`config.mk`:
```
export PLATFORM = asap7
export DESIGN_NAME = if_stage
export DESIGN_NICKNAME = d
export VERILOG_FILES = /design/src/rtl/cpu_defs_pkg.sv /design/src/rtl/if_stage_if_id_reg.sv /design/src/rtl/if_stage.sv
export SDC_FILE = /design/constraint.sdc
export NUM_CORES = 1
export LEC_CHECK = 0
export BUFFER_PORTS_ARGS = -buffer_cell BUFx2_ASAP7_75t_R
export CAP_MARGIN = 25
export CELL_PAD_IN_SITES_DETAIL_PLACEMENT = 0
export CELL_PAD_IN_SITES_GLOBAL_PLACEMENT = 1
export CORE_ASPECT_RATIO = 2
export CORE_MARGIN = 2.5
export CORE_UTILIZATION = 46
export CORNER = TC
export DETAILED_ROUTE_END_ITERATION = 7
export PLACE_DENSITY_LB_ADDON = 0.08
export SYNTH_ARGS = -nofsm -noshare
export SYNTH_HDL_FRONTEND = slang
export SYNTH_SLANG_ARGS = --single-unit
```
`constraint.sdc`:
```
# times in ps, capacitances in fF
create_clock -name clk -period 960 [get_ports clk]
set_input_delay 48 -clock clk [delete_from_list [all_inputs] [get_ports clk]]
set_output_delay 48 -clock clk [all_outputs]
set_load 0.5 [all_outputs]
```
`src/rtl/cpu_defs_pkg.sv`:
```
`default_nettype none
// ============================================================================
// Module   : cpu_defs (package)
// Purpose  : Shared encodings and defaults for the five-stage MIPS pipeline.
//            Holds the bubble encoding, the reset PC and halt word defaults,
//            the fetch-state encoding and a small PC increment helper.
// Revision : 1.0 - initial release
// ============================================================================
package cpu_defs;

  // Encoding of an empty ID slot; an all-zero word is sll $0,$0,0
  localparam logic [31:0] NOP_WORD             = 32'h0000_0000;

  // Defaults used by the fetch stage parameters
  localparam logic [31:0] DEFAULT_RESET_PC     = 32'h0000_0000;
  localparam logic [31:0] DEFAULT_HALT_WORD    = 32'hFFFF_FFFF;
  localparam int          DEFAULT_DRAIN_CYCLES = 4;

  // Fetch control states
  typedef enum logic [1:0] {
    FS_RUN    = 2'd0,
    FS_DRAIN  = 2'd1,
    FS_HALTED = 2'd2
  } fetch_state_e;

  // Sequential PC increment; wraps modulo 2^32 by construction
  function automatic logic [31:0] pc_plus4(input logic [31:0] pc);
    return pc + 32'd4;
  endfunction

endpackage : cpu_defs
`default_nettype wire

```
`src/rtl/if_stage_if_id_reg.sv`:
```
`default_nettype none
// ============================================================================
// Module   : if_id_reg
// Purpose  : IF/ID pipeline register. Loads either the fetched word with its
//            PC+4 (valid) or a bubble, but only when the load enable is high;
//            with the enable low it holds, even across a requested bubble.
// Revision : 1.0 - initial release
// ============================================================================
module if_id_reg
  import cpu_defs::*;
(
  input  logic        clk,
  input  logic        reset,
  input  logic        en,
  input  logic        bubble,
  input  logic [31:0] pc4_in,
  input  logic [31:0] instr_in,
  output logic [31:0] pc4,
  output logic [31:0] instr,
  output logic        valid
);

  logic [31:0] r_pc4;
  logic [31:0] r_instr;
  logic        r_valid;

  // Enable-gated load of either the fetched instruction or a bubble
  always_ff @(posedge clk or posedge reset) begin
    if (reset) begin
      r_pc4   <= 32'h0;
      r_instr <= NOP_WORD;
      r_valid <= 1'b0;
    end else if (en) begin
      if (bubble) begin
        r_pc4   <= 32'h0;
        r_instr <= NOP_WORD;
        r_valid <= 1'b0;
      end else begin
        r_pc4   <= pc4_in;
        r_instr <= instr_in;
        r_valid <= 1'b1;
      end
    end
  end

  assign pc4   = r_pc4;
  assign instr = r_instr;
  assign valid = r_valid;

endmodule : if_id_reg
`default_nettype wire

```
`src/rtl/if_stage.sv`:
```
`default_nettype none
// ============================================================================
// Module   : if_stage
// Purpose  : Instruction fetch stage. Owns the PC, the next-PC selection
//            (sequential / redirect / hold) and the halt-drain controller,
//            and feeds the IF/ID pipeline register.
// Revision : 1.0 - initial release
// ============================================================================
module if_stage
  import cpu_defs::*;
#(
  parameter logic [31:0] RESET_PC     = DEFAULT_RESET_PC,
  parameter logic [31:0] HALT_WORD    = DEFAULT_HALT_WORD,
  parameter int          DRAIN_CYCLES = DEFAULT_DRAIN_CYCLES
) (
  input  logic        clk,
  input  logic        reset,
  input  logic        PCWrite,
  input  logic        IF_ID_Write,
  input  logic        Redirect,
  input  logic [31:0] RedirectTarget,
  output logic [31:0] ImemAddr,
  input  logic [31:0] ImemData,
  output logic [31:0] IF_ID_PC4,
  output logic [31:0] IF_ID_Instr,
  output logic        IF_ID_Valid,
  output logic        Halted
);

  // State encodings, mirrored from the shared fetch-state enum
  localparam logic [1:0] ST_RUN    = FS_RUN;
  localparam logic [1:0] ST_DRAIN  = FS_DRAIN;
  localparam logic [1:0] ST_HALTED = FS_HALTED;

  // Drain length reload value (legal range 1..15 fits the 4-bit counter)
  localparam logic [3:0] DRAIN_INIT = 4'(DRAIN_CYCLES);

  logic [31:0] r_pc;
  logic [1:0]  r_state;
  logic [3:0]  r_cnt;

  logic [31:0] w_pc_next;
  logic [1:0]  w_state_next;
  logic [3:0]  w_cnt_next;
  logic        w_bubble;
  logic [31:0] w_pc4;
  logic        w_is_halt;

  assign w_pc4     = pc_plus4(r_pc);
  assign w_is_halt = (ImemData == HALT_WORD);

  // Next-PC selection, halt detection and drain countdown
  always_comb begin
    w_pc_next    = r_pc;
    w_state_next = r_state;
    w_cnt_next   = r_cnt;
    w_bubble     = 1'b1;

    case (r_state)
      ST_RUN: begin
        w_bubble = 1'b0;
        // With PCWrite low the ID instruction is stalled and unresolved,
        // so neither a redirect nor a halt word may be acted on yet.
        if (PCWrite) begin
          if (Redirect) begin
            // Redirect wins over a halt word sitting in the branch shadow
            w_pc_next = RedirectTarget;
            w_bubble  = 1'b1;
          end else if (w_is_halt) begin
            w_bubble     = 1'b1;
            w_cnt_next   = DRAIN_INIT;
            w_state_next = ST_DRAIN;
          end else begin
            w_pc_next = w_pc4;
          end
        end
      end

      ST_DRAIN: begin
        // PC frozen; the counter runs down regardless of the hazard enables
        if (r_cnt <= 4'd1) begin
          w_cnt_next   = 4'd0;
          w_state_next = ST_HALTED;
        end else begin
          w_cnt_next = r_cnt - 4'd1;
        end
      end

      ST_HALTED: begin
        w_cnt_next = 4'd0;
      end

      default: begin
        w_cnt_next   = 4'd0;
        w_state_next = ST_RUN;
      end
    endcase
  end

  // PC, fetch state and drain counter
  always_ff @(posedge clk or posedge reset) begin
    if (reset) begin
      r_pc    <= RESET_PC;
      r_state <= ST_RUN;
      r_cnt   <= 4'd0;
    end else begin
      r_pc    <= w_pc_next;
      r_state <= w_state_next;
      r_cnt   <= w_cnt_next;
    end
  end

  if_id_reg u_if_id_reg (
    .clk      (clk),
    .reset    (reset),
    .en       (IF_ID_Write),
    .bubble   (w_bubble),
    .pc4_in   (w_pc4),
    .instr_in (ImemData),
    .pc4      (IF_ID_PC4),
    .instr    (IF_ID_Instr),
    .valid    (IF_ID_Valid)
  );

  assign ImemAddr = r_pc;
  assign Halted   = (r_state == ST_HALTED);

endmodule : if_stage
`default_nettype wire

```
==> flow_summary.json, run 1 <==
{
  "critPathRequiredTime_ps": 1010,
  "fin_setup_tns_ps": 0,
  "cts_root_buffer": "BUFx4",
  "placed_area_um2": 102,
  "dieArea_um2": 351,
  "place_ws_ps": 513,
  "ios": 167,
  "fin_area_um2": 107,
  "fmax_mhz": 2370,
  "crit_path_start_kind": "register",
  "arrival_ps": 472,
  "end_kind": "register",
  "dp.final_hpwl_um": 1860,
  "start_util": 0.468,
  "cts_buffer_depth": 2,
  "leakage_nw": 65.0,
  "drv_cap": 0,
  "clk_latency_ps": 70,
  "overflow": 0,
  "drt_iter0_drc": 126,
  "firstDrtPassIters": 4,
  "grt_pass1_vias": 6465,
  "hold_path.class": "primary input to register",
  "die_w_um": 14.6,
  "rsz0062_at_grt": "no",
  "core_area_um2": 180,
  "ys_top_cells_by_count": "INVx1 (112), DFFASRHQNx1 (103), AO22x1 (48)",
  "cts_buffers": 9,
  "grt_first_pass_wirelength_um": 3690,
  "vdd_drop_max_mv": 1.10,
  "drv_slew": 0,
  "postCtsSetupBuffers": 0,
  "ctsResizeCount": 0,
  "synth_ff_type": "DFFASRHQNx1",
  "clkTransAtPathRegs_ps": 33,
  "final_antenna_net_count": 0,
  "die_h_um": 24.1,
  "use_m3": 0.168,
  "grt.total_usage": 0.0824,
  "ys_seq_elements": 103,
  "syn_area_per_cell_um2": 0.145,
  "setup_viol": 0,
  "synth_top_cell_by_area": "DFFASRHQNx1",
  "fillers": 1018,
  "syn_area_um2": 84.0,
  "ys_warn_count": 1,
  "busiest_layer": "M3",
  "finalCritPeriodShare": 0.440,
  "rows": 70,
  "gp_congestion": 0.534,
  "wire_per_inst_um": 2.45,
  "drc": 0,
  "ctsHtreeMaxLevel": 3,
  "synthTopCellsByArea": "DFFASRHQNx1 (46%), AO22x1 (7.5%), INVx1 (5.8%)",
  "critical_path_class": "register to register",
  "tritoncts": "built",
  "totalWireLength_um": 2490,
  "synthMostInstantiatedCell": "INVx1",
  "yosysSeqAreaShare": 0.465,
  "portBuffers": 166,
  "synthCells": 578,
  "syn_to_final_growth_pct": 27.9,
  "grt_max_degree": 76,
  "nNetsFinal": 937,
  "via_count": 6969,
  "async_reset_ff_frac": 1.00,
  "grt_use_m2": 0.163,
  "synth_top_area_share": 0.465,
  "yosysUniqueCellTypes": 37,
  "outcome": "finished, final reports clean",
  "worst_pin_slew_ps": 248,
  "post-route-min-period_ps": 422,
  "postCtsHoldBufs": 45,
  "antenna_cells": 0,
  "relSlewSlack": 0.226,
  "avgViaCountPerCell": 6.88,
  "finClkSkew_ps": 5.87,
  "cts.sinks": 103,
  "finalHoldViolCount": 0,
  "cp_max_fo": 25,
  "drive_above_1_share": 0.337,
  "use_m4": 0.0441,
  "powerDensity_nw_per_um2": 2700,
  "fin_ws_ps": 538
}
## registers in the layout (all words and copies together), names as in the netlist
name / count
ImemAddr: 32
u_if_id_reg.instr: 32
r_state: 2
r_cnt: 4
u_if_id_reg.valid: 1
u_if_id_reg.pc4: 32
## worst paths after layout
check | startpoint | end | slack [ps] | cells past startpoint
min reg2reg | u_if_id_reg.pc4[9] | u_if_id_reg.pc4[9] | 54 | 1
max in group asynchronous | reset | ImemAddr[20] | 772 | 5
max reg2reg | ImemAddr[3] | ImemAddr[28] | 538 | 5
min | RedirectTarget[25] | ImemAddr[25] | 0.8 | 3
min in group asynchronous | reset | u_if_id_reg.instr[2] | 10 | 3
max | ImemAddr[3] | ImemAddr[28] | 538 | 5
## power by group
| part | switching [W] | leakage [nW] | internal [W] |
|---|---|---|---|
| combinational | 0.0000421 | 45.2 | 0.0000421 |
| clock | 0.0000456 | 2.21 | 0.0000279 |
| sequential | 0.0000143 | 17.5 | 0.000119 |
| total | 0.000102 | 65.0 | 0.000189 |
## critical path, cell delays in order (launching register included)
cell and delay, ps:
DFFASRHQNx1 90, OR5x1 87, OR4x2 91, OR4x1 67, OR4x1 46, AOI22x1 16
## cells by family (layout without fill, tap and decap cells)
group	count (synthesis)	after routing	synth area share
compound gates	173	173	0.261
simple gates	137	137	0.155
xor+xnor	12	12	0.0231
buf+inv	152	345	0.0961
other cells	1	103	0.000520
flops	103	103	0.465
## per-stage QoR
stage	cells	power [W]	utilization	hold WS, ps
after floorplan	680	0.000185	-	43.1
after detailed placement	951	0.000217	0.568	56.2
after global placement	951	0.000216	0.568	56.6
after CTS	1012	0.000292	0.596	0.111
after global routing	1013	0.000302	0.598	0.622
final	1013	0.000291	0.598	0.831
## routing by layer
layer,vias to the layer above,wire length [um]
M6,0,0
M5,0,102
M2,3904,846
M7,-,0
M3,483,1230
M1,2506,-
M4,76,309
## cell usage in the layout, fill, tap and decap left out, types with 2 or more instances in the layout
cell	n
INVx5	2
AOI21x1	12
AOI211x1	10
INVx1	111
OAI22x1	24
BUFx4	9
NAND2x1	30
OR2x2	5
AO221x1	2
OR3x1	23
AO21x1	18
NOR3x1	3
TIEHIx1	103
AOI22x1	4
XNOR2x2	10
OA21x2	16
AND4x1	11
OA211x2	12
OAI21x1	5
AND5x1	2
NOR2x1	10
BUFx3	5
OR4x1	16
INVx3	2
AND3x1	14
OR5x1	9
DFFASRHQNx1	103
AND2x2	12
AO22x1	48
BUFx2	211
AO32x1	18
## area by class of cell
cell class,instances,area [um^2],area share
flip-flops and latches,103,39.0,0.363
multi-input cells,322,36.9,0.343
repair buffers,217,16.3,0.151
inverters,112,4.93,0.0459
tie cells,103,4.51,0.0419
well taps,140,4.08,0.0380
clock buffers,11,1.30,0.0121
clock inverters,5,0.481,0.00448
(Power assumes the default switching activity.)
==> inputs of run 2 (changes only) <==
Settings changed: CORE_UTILIZATION 46 to 43.
Clock period 960 ps to 430 ps, I/O delays scaled along.
==> run 2 against run 1 <==
Compared with the run above: largest power group unchanged; largest cell class unchanged; count of clock-buffer cells in the layout is the same; sequential power rose by 120%; clock skew is 0.79 ps lower; combinational power grew to 2.5 times the previous value; clock power grew 99%; core utilization grew 0.87 points; hold slack improved by 2.8 ps; non-clock buffer count is 120 higher.
==> flow_summary.json, run 2 (synthesis gave the netlist of run 1 again) <==
{
  "clkTransAtPathRegs_ps": 31,
  "cts_buffers": 9,
  "ctsHtreeMaxLevel": 3,
  "gp_congestion": 0.535,
  "drt_iter0_drc": 150,
  "cts_buffer_depth": 2,
  "arrival_ps": 427,
  "finClkSkew_ps": 5.07,
  "mostFrequentLayoutCells": "BUFx2 (325), INVx1 (111), DFFASRHQNx1 (103), TIEHIx1 (103), AO22x1 (48)",
  "layout.cells.non_filler": 1137,
  "core_area_um2": 191,
  "firstDrtPassIters": 4,
  "r2r-start": "ImemAddr[7]",
  "leakage_nw": 72.9,
  "cts.sinks": 103,
  "worstRegToRegCells": 5,
  "cts_root_buffer": "BUFx4",
  "portBuffers": 166,
  "end_kind": "register",
  "dieArea_um2": 369,
  "power_frac_clock": 0.224,
  "placed_area_um2": 103,
  "avgViaCountPerCell": 6.60,
  "wl_m4_um": 306,
  "critical_path_class": "register to register",
  "drive_above_1_share": 0.417,
  "internal_power_w": 0.000422,
  "grt_max_degree": 64,
  "grt_first_pass_wirelength_um": 4000,
  "grt_pass1_vias": 6984,
  "clk_latency_ps": 69,
  "fin_setup_tns_ps": 0,
  "rows": 72,
  "hold_path.class": "primary input to register",
  "p_sw_w": 0.000229,
  "die_w_um": 14.9,
  "ios": 167,
  "start_util": 0.440,
  "r2r-end": "ImemAddr[28]",
  "routed-wl-m3_um": 1330,
  "r2r_setup_slack_ps": 53,
  "endpoint": "ImemAddr[28]",
  "syn_to_final_growth_pct": 38.0,
  "final_antenna_net_count": 0,
  "finalHoldViolCount": 0,
  "dp.final_hpwl_um": 1900,
  "postCtsSetupBuffers": 0,
  "cp-startpoint": "ImemAddr[7]",
  "power_frac_comb": 0.327,
  "fmax_mhz": 2650,
  "wire_per_inst_um": 2.33,
  "finalCritPeriodShare": 0.877,
  "tritoncts": "built",
  "via_count": 7500,
  "worst_pin_slew_ps": 242,
  "drv_slew": 0,
  "grt.total_usage": 0.0845,
  "m2_length_um": 916,
  "antenna_cells": 0,
  "seq_power_share": 0.450,
  "vdd_drop_max_mv": 2.29,
  "critPathRequiredTime_ps": 479,
  "overflow": 0,
  "relSlewSlack": 0.245,
  "drc": 0,
  "totalWireLength_um": 2650,
  "dp_cells": 964,
  "drv_cap": 0,
  "rsz0062_at_grt": "no",
  "setup_viol": 0,
  "final_common_cell": "BUFx2",
  "powerDensity_nw_per_um2": 5620,
  "post-route-min-period_ps": 377,
  "die_h_um": 24.8,
  "p_sw_frac": 0.352,
  "outcome": "finished, final reports clean",
  "nNetsFinal": 1057,
  "crit_path_start_kind": "register",
  "cp_max_fo": 25,
  "fin_area_um2": 116,
  "min_from": "RedirectTarget[4]"
}
-- run 2: cell count changes in the layout (fill, tap and decap cells not counted), sizes merged --
cell and delta:
BUF +120
-- run 2: worst min path at each step --
stage	depth (start not counted)	slack (ps)	end
floorplan	1	17	u_if_id_reg.pc4[10]
global placement	2	45	u_if_id_reg.pc4[9]
detailed placement	2	45	u_if_id_reg.pc4[5]
CTS	4	0.05	u_if_id_reg.instr[18]
global route	4	-1	u_if_id_reg.instr[16]
finish	5	4	ImemAddr[4]
-- run 2: what timing repair did --
action	CTS	global route
gates resized for setup	0	0
setup endpoints to repair	0	0
endpoints found under the hold margin	117	29
hold buffers	132	25
-- run 2: worst max-delay path: stages, from the launching register on --
cell,delay [ps]
DFFASRHQNx1,84
OR3x1,56
OR4x2,86
OR4x1,66
OR4x1,45
AOI22x1,16
-- run 2: layout make-up --
cell class | instances | area (um^2)
Tap cell | 144 | 4.20
Multi-Input combinational cell | 322 | 36.9
Fill cell | 1035 | 75.1
Clock inverter | 5 | 0.408
Clock buffer | 11 | 1.06
Tie cell | 103 | 4.51
Timing Repair Buffer | 337 | 24.9
Inverter | 112 | 4.93
Sequential cell | 103 | 39.0
-- run 2: power groups by stage --
| stage | combinational [W] | clock, W | sequential (W) |
|---|---|---|---|
| final | 0.000213 | 0.000146 | 0.000293 |
| after global routing | 0.000227 | 0.000157 | 0.000295 |
| after CTS | 0.000211 | 0.000148 | 0.000293 |
| after detailed placement | 0.000189 | 0 | 0.000300 |
| after global placement | 0.000188 | 0 | 0.000299 |
| after floorplan | 0.000120 | 0 | 0.000293 |
-- run 2: layer usage --
| metal | global-route usage | vias to the layer above | share of wire |
|---|---|---|---|
| M5 | 0.0236 | 0 | 0.036 |
| M7 | 0 | - | 0 |
| M3 | 0.178 | 482 | 0.50 |
| M2 | 0.169 | 4198 | 0.35 |
| M6 | 0 | 0 | 0 |
| M4 | 0.0397 | 75 | 0.12 |
| M1 | - | 2745 | - |
-- run 2: stage by stage --
stage / hold WS, ps / power [W] / utilization / setup slack (ps)
floorplan: 16.6 / 0.000413 / - / 84.0
global placement: 44.8 / 0.000487 / 0.539 / 57.3
detailed placement: 45.2 / 0.000489 / 0.539 / 55.2
CTS: 0.0493 / 0.000653 / 0.597 / 55.4
global route: -1.32 / 0.000680 / 0.607 / 44.3
finish: 3.59 / 0.000652 / 0.607 / 52.9
==> inputs of run 3 (changes only) <==
Settings changed: CORE_UTILIZATION 43 to 44, CTS_BUF_LIST from default to BUFx2_ASAP7_75t_R BUFx4_ASAP7_75t_R BUFx8_ASAP7_75t_R.
==> run 3 against run 2 <==
Compared with the run above: global-route usage hardly changed; hold slack got worse by 0.27 ps; critical path depth up 1; first-iteration DRC count fell by 14%; total power fell by 0.52%; count of clock-buffer cells in the layout grew 2; final area down 1.6%; register-to-register slack improved by 16 ps; die area fell by 1.7%; non-clock buffer count down 29; flip-flop and latch count unchanged; largest cell class unchanged; largest power group unchanged; highest routed layer unchanged.
==> flow_summary.json, run 3 (synthesis gave the netlist of run 1 again) <==
{
  "drive_above_1_share": 0.399,
  "r2r-start": "ImemAddr[3]",
  "cts_buffers": 9,
  "critPathRequiredTime_ps": 480,
  "power_frac_comb": 0.317,
  "cts.sinks": 103,
  "firstDrtPassIters": 4,
  "dieArea_um2": 363,
  "nNetsFinal": 1028,
  "internal_power_w": 0.000425,
  "postCtsSetupBuffers": 0,
  "cp-startpoint": "ImemAddr[3]",
  "grt_pass1_vias": 6819,
  "dp_cells": 961,
  "avgViaCountPerCell": 6.60,
  "hold_path.class": "primary input to register",
  "syn_to_final_growth_pct": 35.8,
  "outcome": "finished, final reports clean",
  "final_common_cell": "BUFx2",
  "routed-wl-m3_um": 1310,
  "fmax_mhz": 2770,
  "finalCritPeriodShare": 0.839,
  "finClkSkew_ps": 5.88,
  "wl_m4_um": 303,
  "wire_per_inst_um": 2.33,
  "arrival_ps": 410,
  "critical_path_class": "register to register",
  "end_kind": "register",
  "die_h_um": 24.5,
  "antenna_cells": 0,
  "fillers": 1046,
  "mostFrequentLayoutCells": "BUFx2 (297), INVx1 (111), DFFASRHQNx1 (103), TIEHIx1 (103), AO22x1 (48)",
  "grt_use_m2": 0.174,
  "worst_pin_slew_ps": 158,
  "powerDensity_nw_per_um2": 5680,
  "finalHoldViolCount": 0,
  "post-route-min-period_ps": 361,
  "via_count": 7295,
  "grt_first_pass_wirelength_um": 3910,
  "use_m3": 0.176,
  "p_sw_frac": 0.344,
  "rsz0062_at_grt": "no",
  "vdd_drop_max_mv": 1.82,
  "die_w_um": 14.8,
  "r2r_setup_slack_ps": 69,
  "grt_max_degree": 72,
  "seq_power_share": 0.454,
  "fin_setup_tns_ps": 0,
  "drv_slew": 0,
  "core_area_um2": 186,
  "layout.cells.non_filler": 1106,
  "drv_cap": 0,
  "clkTransAtPathRegs_ps": 30,
  "min_from": "RedirectTarget[22]",
  "p_sw_w": 0.000223,
  "drt_iter0_drc": 129,
  "fin_hold_ws_ps": 3.32,
  "grt.total_usage": 0.0840,
  "leakage_nw": 71.6,
  "setup_viol": 0,
  "cp_max_fo": 24,
  "m2_length_um": 875,
  "dp.final_hpwl_um": 1900,
  "totalWireLength_um": 2580,
  "gp_congestion": 0.551,
  "relSlewSlack": 0.505,
  "use_m4": 0.0339,
  "portBuffers": 166,
  "overflow": 0,
  "ios": 167,
  "busiest_layer": "M3",
  "cts_buffer_depth": 2,
  "tritoncts": "built",
  "start_util": 0.451,
  "clk_latency_ps": 68,
  "final_antenna_net_count": 0,
  "postLayoutCoreUtil": 0.613,
  "cts_root_buffer": "BUFx4",
  "power_frac_clock": 0.229,
  "ctsHtreeMaxLevel": 3,
  "crit_path_start_kind": "register",
  "rows": 71,
  "drc": 0
}
run 3: changes by cell type in the layout (fill, tap and decap cells not counted), sizes merged:
cell	change
BUF	-27
INV	-2
run 3: power groups by stage:
stage | Sequential (W) | Combinational (W) | Clock (W)
after floorplan | 0.000293 | 0.000120 | 0
after global placement | 0.000301 | 0.000185 | 0
after detailed placement | 0.000301 | 0.000186 | 0
after CTS | 0.000295 | 0.000206 | 0.000150
after global routing | 0.000297 | 0.000219 | 0.000159
final | 0.000294 | 0.000206 | 0.000148
run 3: per-stage QoR:
stage / total power (W) / setup WS (ps) / instance area, um^2
2_1_floorplan: 0.000413 / 84.0 / 88.5
3_3_place_gp: 0.000485 / 76.9 / 103
3_5_place_dp: 0.000487 / 73.0 / 103
4_1_cts: 0.000650 / 70.7 / 113
5_1_grt: 0.000674 / 62.8 / 114
6_report: 0.000648 / 69.3 / 114
run 3: path summary, 6_finish.rpt:
| kind | to | depth (start not counted) |
|---|---|---|
| worst max-delay path | u_if_id_reg.pc4[17] | 6 |
| worst min-delay path | ImemAddr[22] | 5 |
| worst max register to register | u_if_id_reg.pc4[17] | 6 |
| worst min register to register | u_if_id_reg.pc4[10] | 1 |
| max in group asynchronous | u_if_id_reg.instr[6] | 6 |
| min in group asynchronous | u_if_id_reg.instr[25] | 5 |
run 3: area by class of cell:
cell class / instances / area [um^2] / area share
clock buffers: 13 / 1.31 / 0.0115
clock inverters: 3 / 0.219 / 0.00192
inverters: 112 / 4.93 / 0.0432
multi-input cells: 322 / 36.9 / 0.323
flip-flops and latches: 103 / 39.0 / 0.342
well taps: 142 / 4.14 / 0.0363
tie cells: 103 / 4.51 / 0.0395
repair buffers: 308 / 23.1 / 0.203
run 3: repair_timing:
item | CTS | global route
hold buffers | 121 | 7
gates resized for setup | 0 | 0
endpoints found under the hold margin | 72 | 30
run 3: routing by layer:
| layer | share of wire | vias to the layer above |
|---|---|---|
| M4 | 0.12 | 83 |
| M7 | 0 | - |
| M1 | - | 2689 |
| M6 | 0 | 0 |
| M5 | 0.036 | 0 |
| M3 | 0.51 | 485 |
| M2 | 0.34 | 4038 |
run 3: worst max-delay path, stage by stage (launching register included):
cell and delay [ps]:
DFFASRHQNx1 89, OR5x1 57, OR4x2 48, BUFx3 39, OR4x1 53, XNOR2x2 32
AO22x1 21
